--- src/rtl/repetition_stream_corrector.sv ---
// Repetition-code majority voter with a one-deep registered valid/ready stage.
//
// Ports:
//   clock, reset        rising-edge clock, synchronous active-high reset
//   in_block            REPETITION copies of the data word, copy 0 in the LSBs
//   in_valid, in_ready  upstream handshake (in_ready = !out_valid || out_ready)
//   out_data            majority-voted data word
//   out_error           some copy disagreed with another in some bit
//   out_uncorrectable   some bit had a tied vote (even REPETITION only)
//   out_valid, out_ready downstream handshake
//   error_count         saturating count of errored input blocks
//   error_count_clear   synchronous clear of error_count, wins over increment
//
// The error_count / error_count_clear ports and the counter exist only when
// REPETITION_STREAM_CORRECTOR_ERROR_COUNTER_EN is defined.

module repetition_stream_corrector #(
    parameter int DATA_WIDTH    = 8,
    parameter int REPETITION    = 3,
    parameter int COUNTER_WIDTH = 16
) (
    input  logic                             clock,
    input  logic                             reset,
    input  logic [REPETITION*DATA_WIDTH-1:0] in_block,
    input  logic                             in_valid,
    output logic                             in_ready,
    output logic [DATA_WIDTH-1:0]            out_data,
    output logic                             out_error,
    output logic                             out_uncorrectable,
    output logic                             out_valid,
    input  logic                             out_ready
`ifdef REPETITION_STREAM_CORRECTOR_ERROR_COUNTER_EN
    ,
    output logic [COUNTER_WIDTH-1:0]         error_count,
    input  logic                             error_count_clear
`endif
);

    // Vote counter just wide enough to hold REPETITION.
    localparam int CW = $clog2(REPETITION + 1);
    localparam logic [CW-1:0] REP_C = CW'(REPETITION);
    localparam logic [CW:0]   REP_X = (CW + 1)'(REPETITION);

    if (DATA_WIDTH < 1) begin : g_bad_data_width
        $error("DATA_WIDTH must be at least 1");
    end
    if (REPETITION < 2) begin : g_bad_repetition
        $error("REPETITION must be at least 2");
    end
    if (COUNTER_WIDTH < 1) begin : g_bad_counter_width
        $error("COUNTER_WIDTH must be at least 1");
    end

    logic [DATA_WIDTH-1:0] vote_data;
    logic                  vote_error;
    logic                  vote_tie;
    logic [CW-1:0]         ones;
    logic                  in_fire;

    assign in_ready = !out_valid || out_ready;
    assign in_fire  = in_valid && in_ready;

    // Per-bit vote. Comparing 2*ones against REPETITION avoids the rounding
    // of REPETITION/2 and makes the tie case exact for even REPETITION.
    always_comb begin
        vote_data  = '0;
        vote_error = 1'b0;
        vote_tie   = 1'b0;
        ones       = '0;
        for (int i = 0; i < DATA_WIDTH; i++) begin
            ones = '0;
            for (int k = 0; k < REPETITION; k++) begin
                ones = ones + CW'(in_block[k*DATA_WIDTH+i]);
            end
            if ({ones, 1'b0} > REP_X) begin
                vote_data[i] = 1'b1;
            end else if ({ones, 1'b0} == REP_X) begin
                vote_data[i] = in_block[i];
                vote_tie     = 1'b1;
            end else begin
                vote_data[i] = 1'b0;
            end
            if (ones != '0 && ones != REP_C) begin
                vote_error = 1'b1;
            end
        end
    end

    always_ff @(posedge clock) begin
        if (reset) begin
            out_valid         <= 1'b0;
            out_data          <= '0;
            out_error         <= 1'b0;
            out_uncorrectable <= 1'b0;
        end else if (in_fire) begin
            out_valid         <= 1'b1;
            out_data          <= vote_data;
            out_error         <= vote_error;
            out_uncorrectable <= vote_tie;
        end else if (out_ready) begin
            out_valid         <= 1'b0;
        end
    end

`ifdef REPETITION_STREAM_CORRECTOR_ERROR_COUNTER_EN
    always_ff @(posedge clock) begin
        if (reset || error_count_clear) begin
            error_count <= '0;
        end else if (in_fire && vote_error && error_count != '1) begin
            error_count <= error_count + 1'b1;
        end
    end
`endif

endmodule

--- config.mk ---
export PLATFORM = asap7
export DESIGN_NAME = repetition_stream_corrector
export DESIGN_NICKNAME = d
export VERILOG_FILES = /design/src/rtl/repetition_stream_corrector.sv
export SDC_FILE = /design/constraint.sdc
export NUM_CORES = 1
export LEC_CHECK = 0
export ABC_AREA = 1
export ABC_CLOCK_PERIOD_IN_PS = 320
export BUFFER_PORTS_ARGS = -buffer_cell BUFx2_ASAP7_75t_R
export CAP_MARGIN = 20
export CORE_UTILIZATION = 35
export CORNER = BC
export DETAILED_ROUTE_END_ITERATION = 12
export SLEW_MARGIN = 30
export SYNTH_ARGS = -nofsm -noshare
export SYNTH_HDL_FRONTEND = slang
export SYNTH_SLANG_ARGS = --single-unit
--- constraint.sdc ---
# times in ps, capacitances in fF
create_clock -name clock -period 320 [get_ports clock]
set_input_delay 64 -clock clock [delete_from_list [all_inputs] [get_ports clock]]
set_output_delay 64 -clock clock [all_outputs]
set_load 5 [all_outputs]
==> results.json, run 1 <==
{
  "status": "finished, final reports clean",
  "worstPathCellList": "NOR2x2, INVx4, BUFx2",
  "cp-end-kind": "primary output",
  "fin_nets": 171,
  "relSlewSlack": 0.876,
  "swShare": 0.365,
  "clock_latency_ps": 28,
  "wl_per_cell_um": 1.18,
  "fin_skew_ps": 1.17,
  "syn-num-nets": 130,
  "die_x_um": 7.75,
  "leakage_nw": 7.97,
  "numClockSinks": 10,
  "core_um2": 32.5,
  "worst-endpoint-arrival_ps": 114,
  "crit_required_ps": 256,
  "grt_use_total": 0.0489,
  "area_growth_pct": 34.0,
  "post_cts_resized": 0,
  "critPathKind": "flip-flop to primary output",
  "period_needed_ps": 178,
  "cts.root.buffer_cell": "BUFx2",
  "vias_per_cell": 5.03,
  "synth_cell_types": 20,
  "p_sw_mw": 0.0489,
  "drt_iter0_markers": 1,
  "dr_total_vias": 920,
  "drive_gt1_frac": 0.340,
  "fp.dieArea_um2": 60.1,
  "seq_power_share": 0.406,
  "p_total_mw": 0.134,
  "grt_pass1_wl_um": 379,
  "gp_congestion": 0.471,
  "power.share.combinational": 0.388,
  "fin_crit_sh": 0.557,
  "synth_flop_cell": "DFFHQNx1",
  "critPathLaunchType": "flip-flop",
  "htree_levels": 1,
  "synthTopCellsByArea": "DFFHQNx1 25%, OAI21x1 15%, NAND2x1 13%",
  "overflow": 0,
  "m4_length_um": 27,
  "yosys_warnings": 1,
  "wl_m2_um": 81,
  "start_util": 0.357,
  "synth.most_common_cell": "INVx1",
  "io_buffers": 38,
  "ios": 40,
  "crit_fanout": 3,
  "ff2ff_path_depth": 6,
  "cts_setup_buffers": 0,
  "cts_made_buffers": 3,
  "path_clk_slew_ps": 13,
  "synth_common_cells": "21 x INVx1, 17 x NAND2x1, 15 x OAI21x1",
  "worst_slew_pin_slew_ps": 39.6,
  "final_antenna_net_count": 0,
  "antenna-diode-count": 0,
  "grt_pass1_vias": 996,
  "grt_max_degree": 11,
  "cp.depth": 3,
  "synth_top_cell_area_share": 0.252,
  "synth_top_area_cell": "DFFHQNx1",
  "finalSetupViolCount": 0,
  "slowest_stage": "DFFHQNx1",
  "p_int_mw": 0.0852,
  "firstDrtPassIters": 2,
  "peakVddDrop_mv": 4.35,
  "cts_tree": "done",
  "routed_wirelength_um": 216,
  "drv_slew": 0,
  "drc": 0,
  "critPathBufInv": 2,
  "clockPowerShare": 0.206,
  "hold_start": "out_data[1]",
  "min_path_type": "flip-flop to flip-flop",
  "syn_inst": 102,
  "max_freq_mhz": 5610,
  "fin_setup_tns_ps": 0,
  "fp.dieH_um": 7.75,
  "ys_ff_latch": 10,
  "async_reset_ff_frac": 0,
  "dp_hpwl_um": 191,
  "critical-path-top-delay-family": "flip-flops",
  "wl_m3_um": 92,
  "cp_slowest_stage_delay_ps": 45,
  "cp-endpoint": "in_ready",
  "r2r_end": "out_error",
  "clockBufferDepth": 2,
  "p_per_area_nw_per_um2": 8640,
  "ctsHoldBuffers": 0,
  "syn_area_per_cell_um2": 0.114,
  "cp-startpoint": "out_valid",
  "reg2reg_from": "out_valid",
  "finalHoldViolations": 0,
  "reg2reg_slack_ps": 184,
  "rows": 21,
  "cap_viol_max_count": 0,
  "rsz0062_at_grt": "false",
  "syn-cell-area_um2": 11.6,
  "seq_area_frac_synth": 0.252
}
-- worst reg2reg max path, stage by stage (launching register included) --
cell      delay (ps)
DFFHQNx1          45
NOR2x2            14
INVx4              8
AND2x6            22
INVx8             11
AO21x1            20
AOI21x1            9
-- layout make-up --
type | instances | area (um2)
Inverter | 23 | 1.15
Multi-Input combinational cell | 66 | 7.20
Tap cell | 42 | 1.22
Tie cell | 1 | 0.0437
Clock buffer | 3 | 0.219
Sequential cell | 10 | 2.92
Fill cell | 192 | 16.9
Timing Repair Buffer | 38 | 2.77
-- cell usage in the layout, fill, tap and decap left out --
| cell | instances |
|---|---|
| OAI21x1 | 15 |
| INVx1 | 21 |
| TIELOx1 | 1 |
| DFFHQNx1 | 10 |
| AOI21x1 | 2 |
| NOR2x2 | 1 |
| AND2x6 | 1 |
| NOR3x1 | 1 |
| BUFx2 | 41 |
| NAND2x1 | 17 |
| AND3x1 | 8 |
| AO21x1 | 4 |
| OR3x1 | 1 |
| AND2x2 | 2 |
| INVx4 | 1 |
| AOI211x1 | 8 |
| INVx8 | 1 |
| OA21x2 | 1 |
| NOR2x1 | 5 |
-- sequential cells by signal, summed over array words and instances, names as in the netlist --
| register | count |
|---|---|
| out_error | 1 |
| out_valid | 1 |
| out_data | 8 |
-- metrics by stage --
| stage | hold slack, ps | cells | setup WS (ps) | area, um2 | utilization |
|---|---|---|---|---|---|
| after floorplan | 39.0 | 102 | 165 | 11.6 | - |
| after global placement | 40.3 | 180 | 143 | 15.3 | 0.472 |
| after detailed placement | 40.1 | 180 | 143 | 15.3 | 0.472 |
| after CTS | 40.8 | 183 | 141 | 15.5 | 0.478 |
| after global routing | 42.4 | 183 | 138 | 15.5 | 0.478 |
| final | 40.6 | 183 | 142 | 15.5 | 0.478 |
-- worst min-delay path by stage --
stage                  endpoint  cells after the start  slack [ps]
CTS                 out_data[3]                      1          41
detailed placement  out_data[3]                      1          40
global placement    out_data[7]                      1          40
floorplan           out_data[0]                      1          39
finish              out_data[1]                      1          41
global route        out_data[4]                      1          42
-- routing by layer --
| metal | vias to the layer above | share of wire | GRT usage |
|---|---|---|---|
| M1 | 405 | - | - |
| M7 | - | 0 | 0 |
| M3 | 46 | 0.43 | 0.0916 |
| M6 | 0 | 0 | 0 |
| M4 | 22 | 0.13 | 0.0294 |
| M5 | 0 | 0.065 | 0.0196 |
| M2 | 447 | 0.38 | 0.101 |
-- power groups by stage --
stage	Combinational [mW]	Sequential [mW]	Clock, mW
after floorplan	0.0340	0.0555	0
after global placement	0.0519	0.0558	0
after detailed placement	0.0525	0.0558	0
after CTS	0.0526	0.0544	0.0282
after global routing	0.0548	0.0546	0.0299
final	0.0520	0.0544	0.0277
-- kinds of logic after synthesis --
kind of cell    Yosys count  share of synthesized area
buf+inv                  25                      0.123
simple gates             36                      0.291
compound gates           30                      0.331
other cells               1                    0.00377
flops                    10                      0.252
(Power assumes the default switching activity.)
==> run 2, diff against run 1 <==
--- a/config.mk
+++ b/config.mk
@@ -6,7 +6,7 @@
 export NUM_CORES = 1
 export LEC_CHECK = 0
 export ABC_AREA = 1
-export ABC_CLOCK_PERIOD_IN_PS = 320
+export ABC_CLOCK_PERIOD_IN_PS = 180
 export BUFFER_PORTS_ARGS = -buffer_cell BUFx2_ASAP7_75t_R
 export CAP_MARGIN = 20
 export CORE_UTILIZATION = 35
==> constraint.sdc (replaced) <==
# times in ps, capacitances in fF
create_clock -name clock -period 180 [get_ports clock]
set_input_delay 36 -clock clock [delete_from_list [all_inputs] [get_ports clock]]
set_output_delay 36 -clock clock [all_outputs]
set_load 5 [all_outputs]
==> results.json, run 2 (synthesis results as in run 1) <==
{
  "status": "finished, final reports clean",
  "layout_common_cells": "41 x BUFx2, 21 x INVx1, 17 x NAND2x1",
  "critPathKind": "flip-flop to primary output",
  "fin_crit_sh": 0.843,
  "drv_slew": 0,
  "finalInstanceArea_um2": 15.6,
  "io_buffers": 38,
  "cp-end-kind": "primary output",
  "finalSetupViolCount": 0,
  "worst-endpoint-arrival_ps": 116,
  "p_sw_mw": 0.0892,
  "fin_skew_ps": 1.41,
  "post-route-util": 0.482,
  "p_total_mw": 0.254,
  "regMostFlops": "out_data",
  "clockPowerShare": 0.255,
  "rsz0062_at_grt": "false",
  "holdPathStages": 2,
  "power.share.combinational": 0.364,
  "slowest_stage": "DFFHQNx1",
  "die_x_um": 7.75,
  "wl_per_cell_um": 1.16,
  "max_freq_mhz": 6590,
  "start_util": 0.357,
  "hold_start": "reset",
  "cts_made_buffers": 3,
  "worst_slew_pin_slew_ps": 38.9,
  "r2r_end": "out_error",
  "cap_viol_max_count": 0,
  "grt_pass1_wl_um": 367,
  "routed_wirelength_um": 214,
  "numClockSinks": 10,
  "grt_max_degree": 11,
  "m4_length_um": 27,
  "reg2reg_slack_ps": 42,
  "swShare": 0.351,
  "pre_cts_ws_ps": 36.4,
  "grt_pass1_vias": 959,
  "clock_latency_ps": 28,
  "antenna-diode-count": 0,
  "worstPathCellList": "NOR2x2, INVx4, BUFx2",
  "final_antenna_net_count": 0,
  "critPathLaunchType": "flip-flop",
  "vias_per_cell": 4.95,
  "min_to": "out_valid",
  "dpl-instance-area_um2": 15.3,
  "layoutNonFillerInstCount": 184,
  "hold_slack_ps": 23.4,
  "p_per_area_nw_per_um2": 16200,
  "seq_power_share": 0.381,
  "reg2reg_from": "out_valid",
  "fin_nets": 171,
  "cts.root.buffer_cell": "BUFx2",
  "ff2ff_path_depth": 6,
  "largest_reg_flops": 8,
  "wl_m3_um": 95,
  "cts_tree": "done",
  "wl_m2_um": 78,
  "fp.dieH_um": 7.75,
  "drc": 0,
  "p_int_mw": 0.165,
  "leakage_nw": 8.05,
  "overflow": 0,
  "fin_setup_tns_ps": 0,
  "rows": 21,
  "final_common_cell": "BUFx2",
  "path_clk_slew_ps": 15,
  "htree_levels": 1,
  "grt_use_total": 0.0474,
  "peakVddDrop_mv": 9.84,
  "finalHoldViolations": 0,
  "crit_required_ps": 144,
  "setup_slack_ps": 28.3,
  "top_regs": "out_data: 8 flops, out_error: 1 flops, out_valid: 1 flops",
  "drt_iter0_markers": 23,
  "min_path_type": "input port to flip-flop",
  "cp_slowest_stage_delay_ps": 45,
  "ios": 40,
  "dp_hpwl_um": 191,
  "area_growth_pct": 35.0,
  "placed_cells": 180,
  "ctsHoldBuffers": 0,
  "post_cts_resized": 0,
  "dr_total_vias": 911,
  "relSlewSlack": 0.878,
  "firstDrtPassIters": 2,
  "gp_congestion": 0.470,
  "top_layer_used": "M5",
  "clockBufferDepth": 2,
  "core_um2": 32.5,
  "drive_gt1_frac": 0.345,
  "fp.dieArea_um2": 60.1,
  "crit_fanout": 3,
  "cts_setup_buffers": 0,
  "period_needed_ps": 152
}
==> run 2: cell count changes in the layout (fill, tap and decap cells not counted), sizes merged <==
cell,previous run,this run
BUF,41,42
==> run 2: final cells by class <==
cell class / count / area [um2]
clock buffers: 4 / 0.335
well taps: 42 / 1.22
multi-input cells: 66 / 7.20
inverters: 23 / 1.15
tie cells: 1 / 0.0437
fillers: 180 / 16.8
repair buffers: 38 / 2.77
flip-flops and latches: 10 / 2.92
==> run 2: worst max path at each step <==
stage | start | to | slack, ps | depth (start not counted)
floorplan | out_valid | out_error | 41 | 6
global placement | out_ready | out_error | 38 | 7
detailed placement | out_ready | out_error | 36 | 7
CTS | out_valid | in_ready | 27 | 3
global route | out_valid | in_ready | 25 | 3
finish | out_valid | in_ready | 28 | 3
==> run 2: power by group through the flow <==
stage | Combinational (mW) | Clock [mW] | Sequential [mW]
3_3_place_gp | 0.0923 | 0 | 0.0992
4_1_cts | 0.0936 | 0.0651 | 0.0968
5_1_grt | 0.0973 | 0.0680 | 0.0969
2_1_floorplan | 0.0604 | 0 | 0.0986
3_5_place_dp | 0.0933 | 0 | 0.0992
6_report | 0.0925 | 0.0647 | 0.0966
==> run 2: per-layer routing <==
metal	vias up	global-route usage
M5	0	0.0124
M3	48	0.0954
M4	18	0.0273
M2	439	0.0970
M1	406	-
M7	-	0
M6	0	0
==> run 2: critical path: cells and delay by family (launching register included) <==
family | cells | cell delay, ps
and+or+nand+nor | 1 | 14
DFF | 1 | 45
buffers and inverters | 2 | 27
==> run 3, diff against run 2 <==
--- a/config.mk
+++ b/config.mk
@@ -5,13 +5,14 @@
 export SDC_FILE = /design/constraint.sdc
 export NUM_CORES = 1
 export LEC_CHECK = 0
-export ABC_AREA = 1
-export ABC_CLOCK_PERIOD_IN_PS = 180
+export ABC_AREA = 0
+export ABC_CLOCK_PERIOD_IN_PS = 130
 export BUFFER_PORTS_ARGS = -buffer_cell BUFx2_ASAP7_75t_R
 export CAP_MARGIN = 20
 export CORE_UTILIZATION = 35
 export CORNER = BC
 export DETAILED_ROUTE_END_ITERATION = 12
+export PLACE_DENSITY = 0.67
 export SLEW_MARGIN = 30
 export SYNTH_ARGS = -nofsm -noshare
 export SYNTH_HDL_FRONTEND = slang
==> constraint.sdc (replaced) <==
# times in ps, capacitances in fF
create_clock -name clock -period 130 [get_ports clock]
set_input_delay 26 -clock clock [delete_from_list [all_inputs] [get_ports clock]]
set_output_delay 26 -clock clock [all_outputs]
set_load 5 [all_outputs]
==> results.json, run 3 <==
{
  "final_antenna_net_count": 0,
  "critPathBufInv": 1,
  "start_util": 0.361,
  "cp_slowest_stage_delay_ps": 41,
  "path_clk_slew_ps": 14,
  "dp_hpwl_um": 175,
  "regArea_um2": 2.92,
  "hold_start": "in_valid",
  "cap_viol_max_count": 0,
  "grt_use_total": 0.0489,
  "layout_common_cells": "40 x BUFx2, 15 x INVx1, 11 x AOI21x1, 11 x BUFx3, 10 x DFFHQNx1",
  "wl_per_cell_um": 1.13,
  "clockBufferDepth": 2,
  "synth_common_cells": "15 x INVx1, 11 x AOI21x1, 10 x DFFHQNx1",
  "largest_reg_flops": 8,
  "slowest_stage": "DFFHQNx1",
  "fp.dieArea_um2": 52.3,
  "seq_area_frac_synth": 0.304,
  "crit_fanout": 3,
  "regMostFlops": "out_data",
  "placed_cells": 162,
  "p_int_mw": 0.239,
  "area_growth_pct": 53.5,
  "drive_gt1_frac": 0.573,
  "fin_crit_sh": 1.02,
  "numClockSinks": 10,
  "reg2reg_from": "out_valid",
  "min_to": "out_valid",
  "pre_cts_ws_ps": -5.67,
  "fin_nets": 160,
  "worst-endpoint-arrival_ps": 107,
  "syn_area_per_cell_um2": 0.120,
  "layoutNonFillerInstCount": 169,
  "grt_pass1_wl_um": 318,
  "ios": 40,
  "finalSetupViolCount": 1,
  "clock_latency_ps": 29,
  "dr_total_vias": 868,
  "holdPathStages": 3,
  "cts.root.buffer_cell": "BUFx2",
  "yosys_warnings": 1,
  "r2r_end": "out_error",
  "clockPowerShare": 0.259,
  "synthTopCellsByArea": "DFFHQNx1 30%, AOI21x1 13%, MAJx2 11%",
  "power.share.combinational": 0.357,
  "critPathKind": "flip-flop to primary output",
  "leakage_nw": 8.71,
  "fin_skew_ps": 1.18,
  "final_common_cell": "BUFx2",
  "routed_wirelength_um": 191,
  "io_buffers": 38,
  "drt_iter0_markers": 16,
  "worstPathCellList": "OR2x2, BUFx6f",
  "synth_top_area_cell": "DFFHQNx1",
  "drv_slew": 0,
  "critical-path-top-delay-family": "flip-flops",
  "synth.most_common_cell": "INVx1",
  "rows": 19,
  "vias_per_cell": 5.14,
  "fill_cells": 155,
  "max_freq_mhz": 7540,
  "top_regs": "out_data: 8 flops, out_error: 1 flops, out_valid: 1 flops",
  "die_x_um": 7.24,
  "firstDrtPassIters": 2,
  "overflow": 0,
  "cp-end-kind": "primary output",
  "syn_inst": 80,
  "ff2ff_path_depth": 5,
  "synth_cell_types": 21,
  "fp.dieH_um": 7.24,
  "core_um2": 26.6,
  "relSlewSlack": 0.857,
  "period_needed_ps": 133,
  "reg2reg_slack_ps": 0.9,
  "syn-num-nets": 108,
  "rsz0062_at_grt": "true",
  "setup_slack_ps": -2.63,
  "ys_ff_latch": 10,
  "async_reset_ff_frac": 0,
  "syn-cell-area_um2": 9.59,
  "min_path_type": "input port to flip-flop",
  "gp_congestion": 0.457,
  "p_per_area_nw_per_um2": 23600,
  "cts_tree": "done",
  "critPathLaunchType": "flip-flop",
  "antenna-diode-count": 0,
  "multi_input_area_um2": 5.72,
  "synth_flop_cell": "DFFHQNx1",
  "worst_slew_pin_slew_ps": 45.7,
  "grt_pass1_vias": 887,
  "cts_made_buffers": 3,
  "synth_top_cell_area_share": 0.304,
  "finalHoldViolations": 0,
  "status": "finished, violations left",
  "ctsHoldBuffers": 0,
  "htree_levels": 1,
  "violations": "negative setup slack",
  "swShare": 0.314,
  "drc": 0,
  "p_sw_mw": 0.109,
  "peakVddDrop_mv": 9.68,
  "grt_max_degree": 18,
  "seq_power_share": 0.384,
  "crit_required_ps": 104
}
-- run 3: tightest hold or removal path, cell delays in order --
cell and delay, ps:
BUFx2 12, INVx1 6, AOI21x1 7
-- run 3: layout make-up --
class | count | area share
multi-input cells | 51 | 0.388
repair buffers | 50 | 0.268
tie cells | 1 | 0.00297
flip-flops and latches | 10 | 0.198
well taps | 38 | 0.0752
clock buffers | 4 | 0.0228
inverters | 15 | 0.0446
-- run 3: per-stage QoR --
step	total power, mW	hold WS (ps)	area, um2	TNS (ps)	util
4_1_cts	0.349	10.2	14.6	-3.72	0.550
5_1_grt	0.358	10.6	14.7	-7.10	0.554
3_5_place_dp	0.258	42.9	14.1	-5.67	0.529
2_1_floorplan	0.206	27.7	9.61	-18.9	-
3_3_place_gp	0.257	42.6	14.1	-4.33	0.529
6_report	0.348	10.5	14.7	-2.63	0.554
-- run 3: power groups by stage --
| stage | Sequential [mW] | Combinational, mW | Clock [mW] |
|---|---|---|---|
| 6_report | 0.134 | 0.124 | 0.0899 |
| 5_1_grt | 0.134 | 0.129 | 0.0944 |
| 4_1_cts | 0.134 | 0.124 | 0.0911 |
| 3_5_place_dp | 0.138 | 0.121 | 0 |
| 3_3_place_gp | 0.137 | 0.119 | 0 |
| 2_1_floorplan | 0.137 | 0.0692 | 0 |
-- run 3: worst max-delay path by stage --
| stage | startpoint | endpoint | depth (start not counted) |
|---|---|---|---|
| floorplan | out_valid | out_error | 4 |
| global placement | in_block[8] | out_error | 5 |
| detailed placement | in_block[8] | out_error | 5 |
| CTS | out_valid | in_ready | 2 |
| global route | out_valid | in_ready | 2 |
| finish | out_valid | in_ready | 2 |
-- run 3: cells by family after synthesis --
| logic type | Yosys count | share of synthesized area |
|---|---|---|
| other cells | 1 | 0.00456 |
| compound gates | 26 | 0.312 |
| buf+inv | 18 | 0.0957 |
| flops | 10 | 0.304 |
| fa+ha+maj | 8 | 0.109 |
| simple gates | 17 | 0.175 |
-- run 3: per-layer routing --
layer | global-route usage | wire [um] | vias to the layer above
M1 | - | - | 374
M2 | 0.0784 | 59 | 418
M3 | 0.0881 | 80 | 47
M4 | 0.0195 | 20 | 29
M5 | 0.0598 | 30 | 0
M6 | 0 | 0 | 0
M7 | 0 | 0 | -
-- run 3: what timing repair did --
action	CTS	global route
pin swaps	1	2
endpoints found under the setup margin	1	3
resized for setup	3	0
setup buffers	2	1
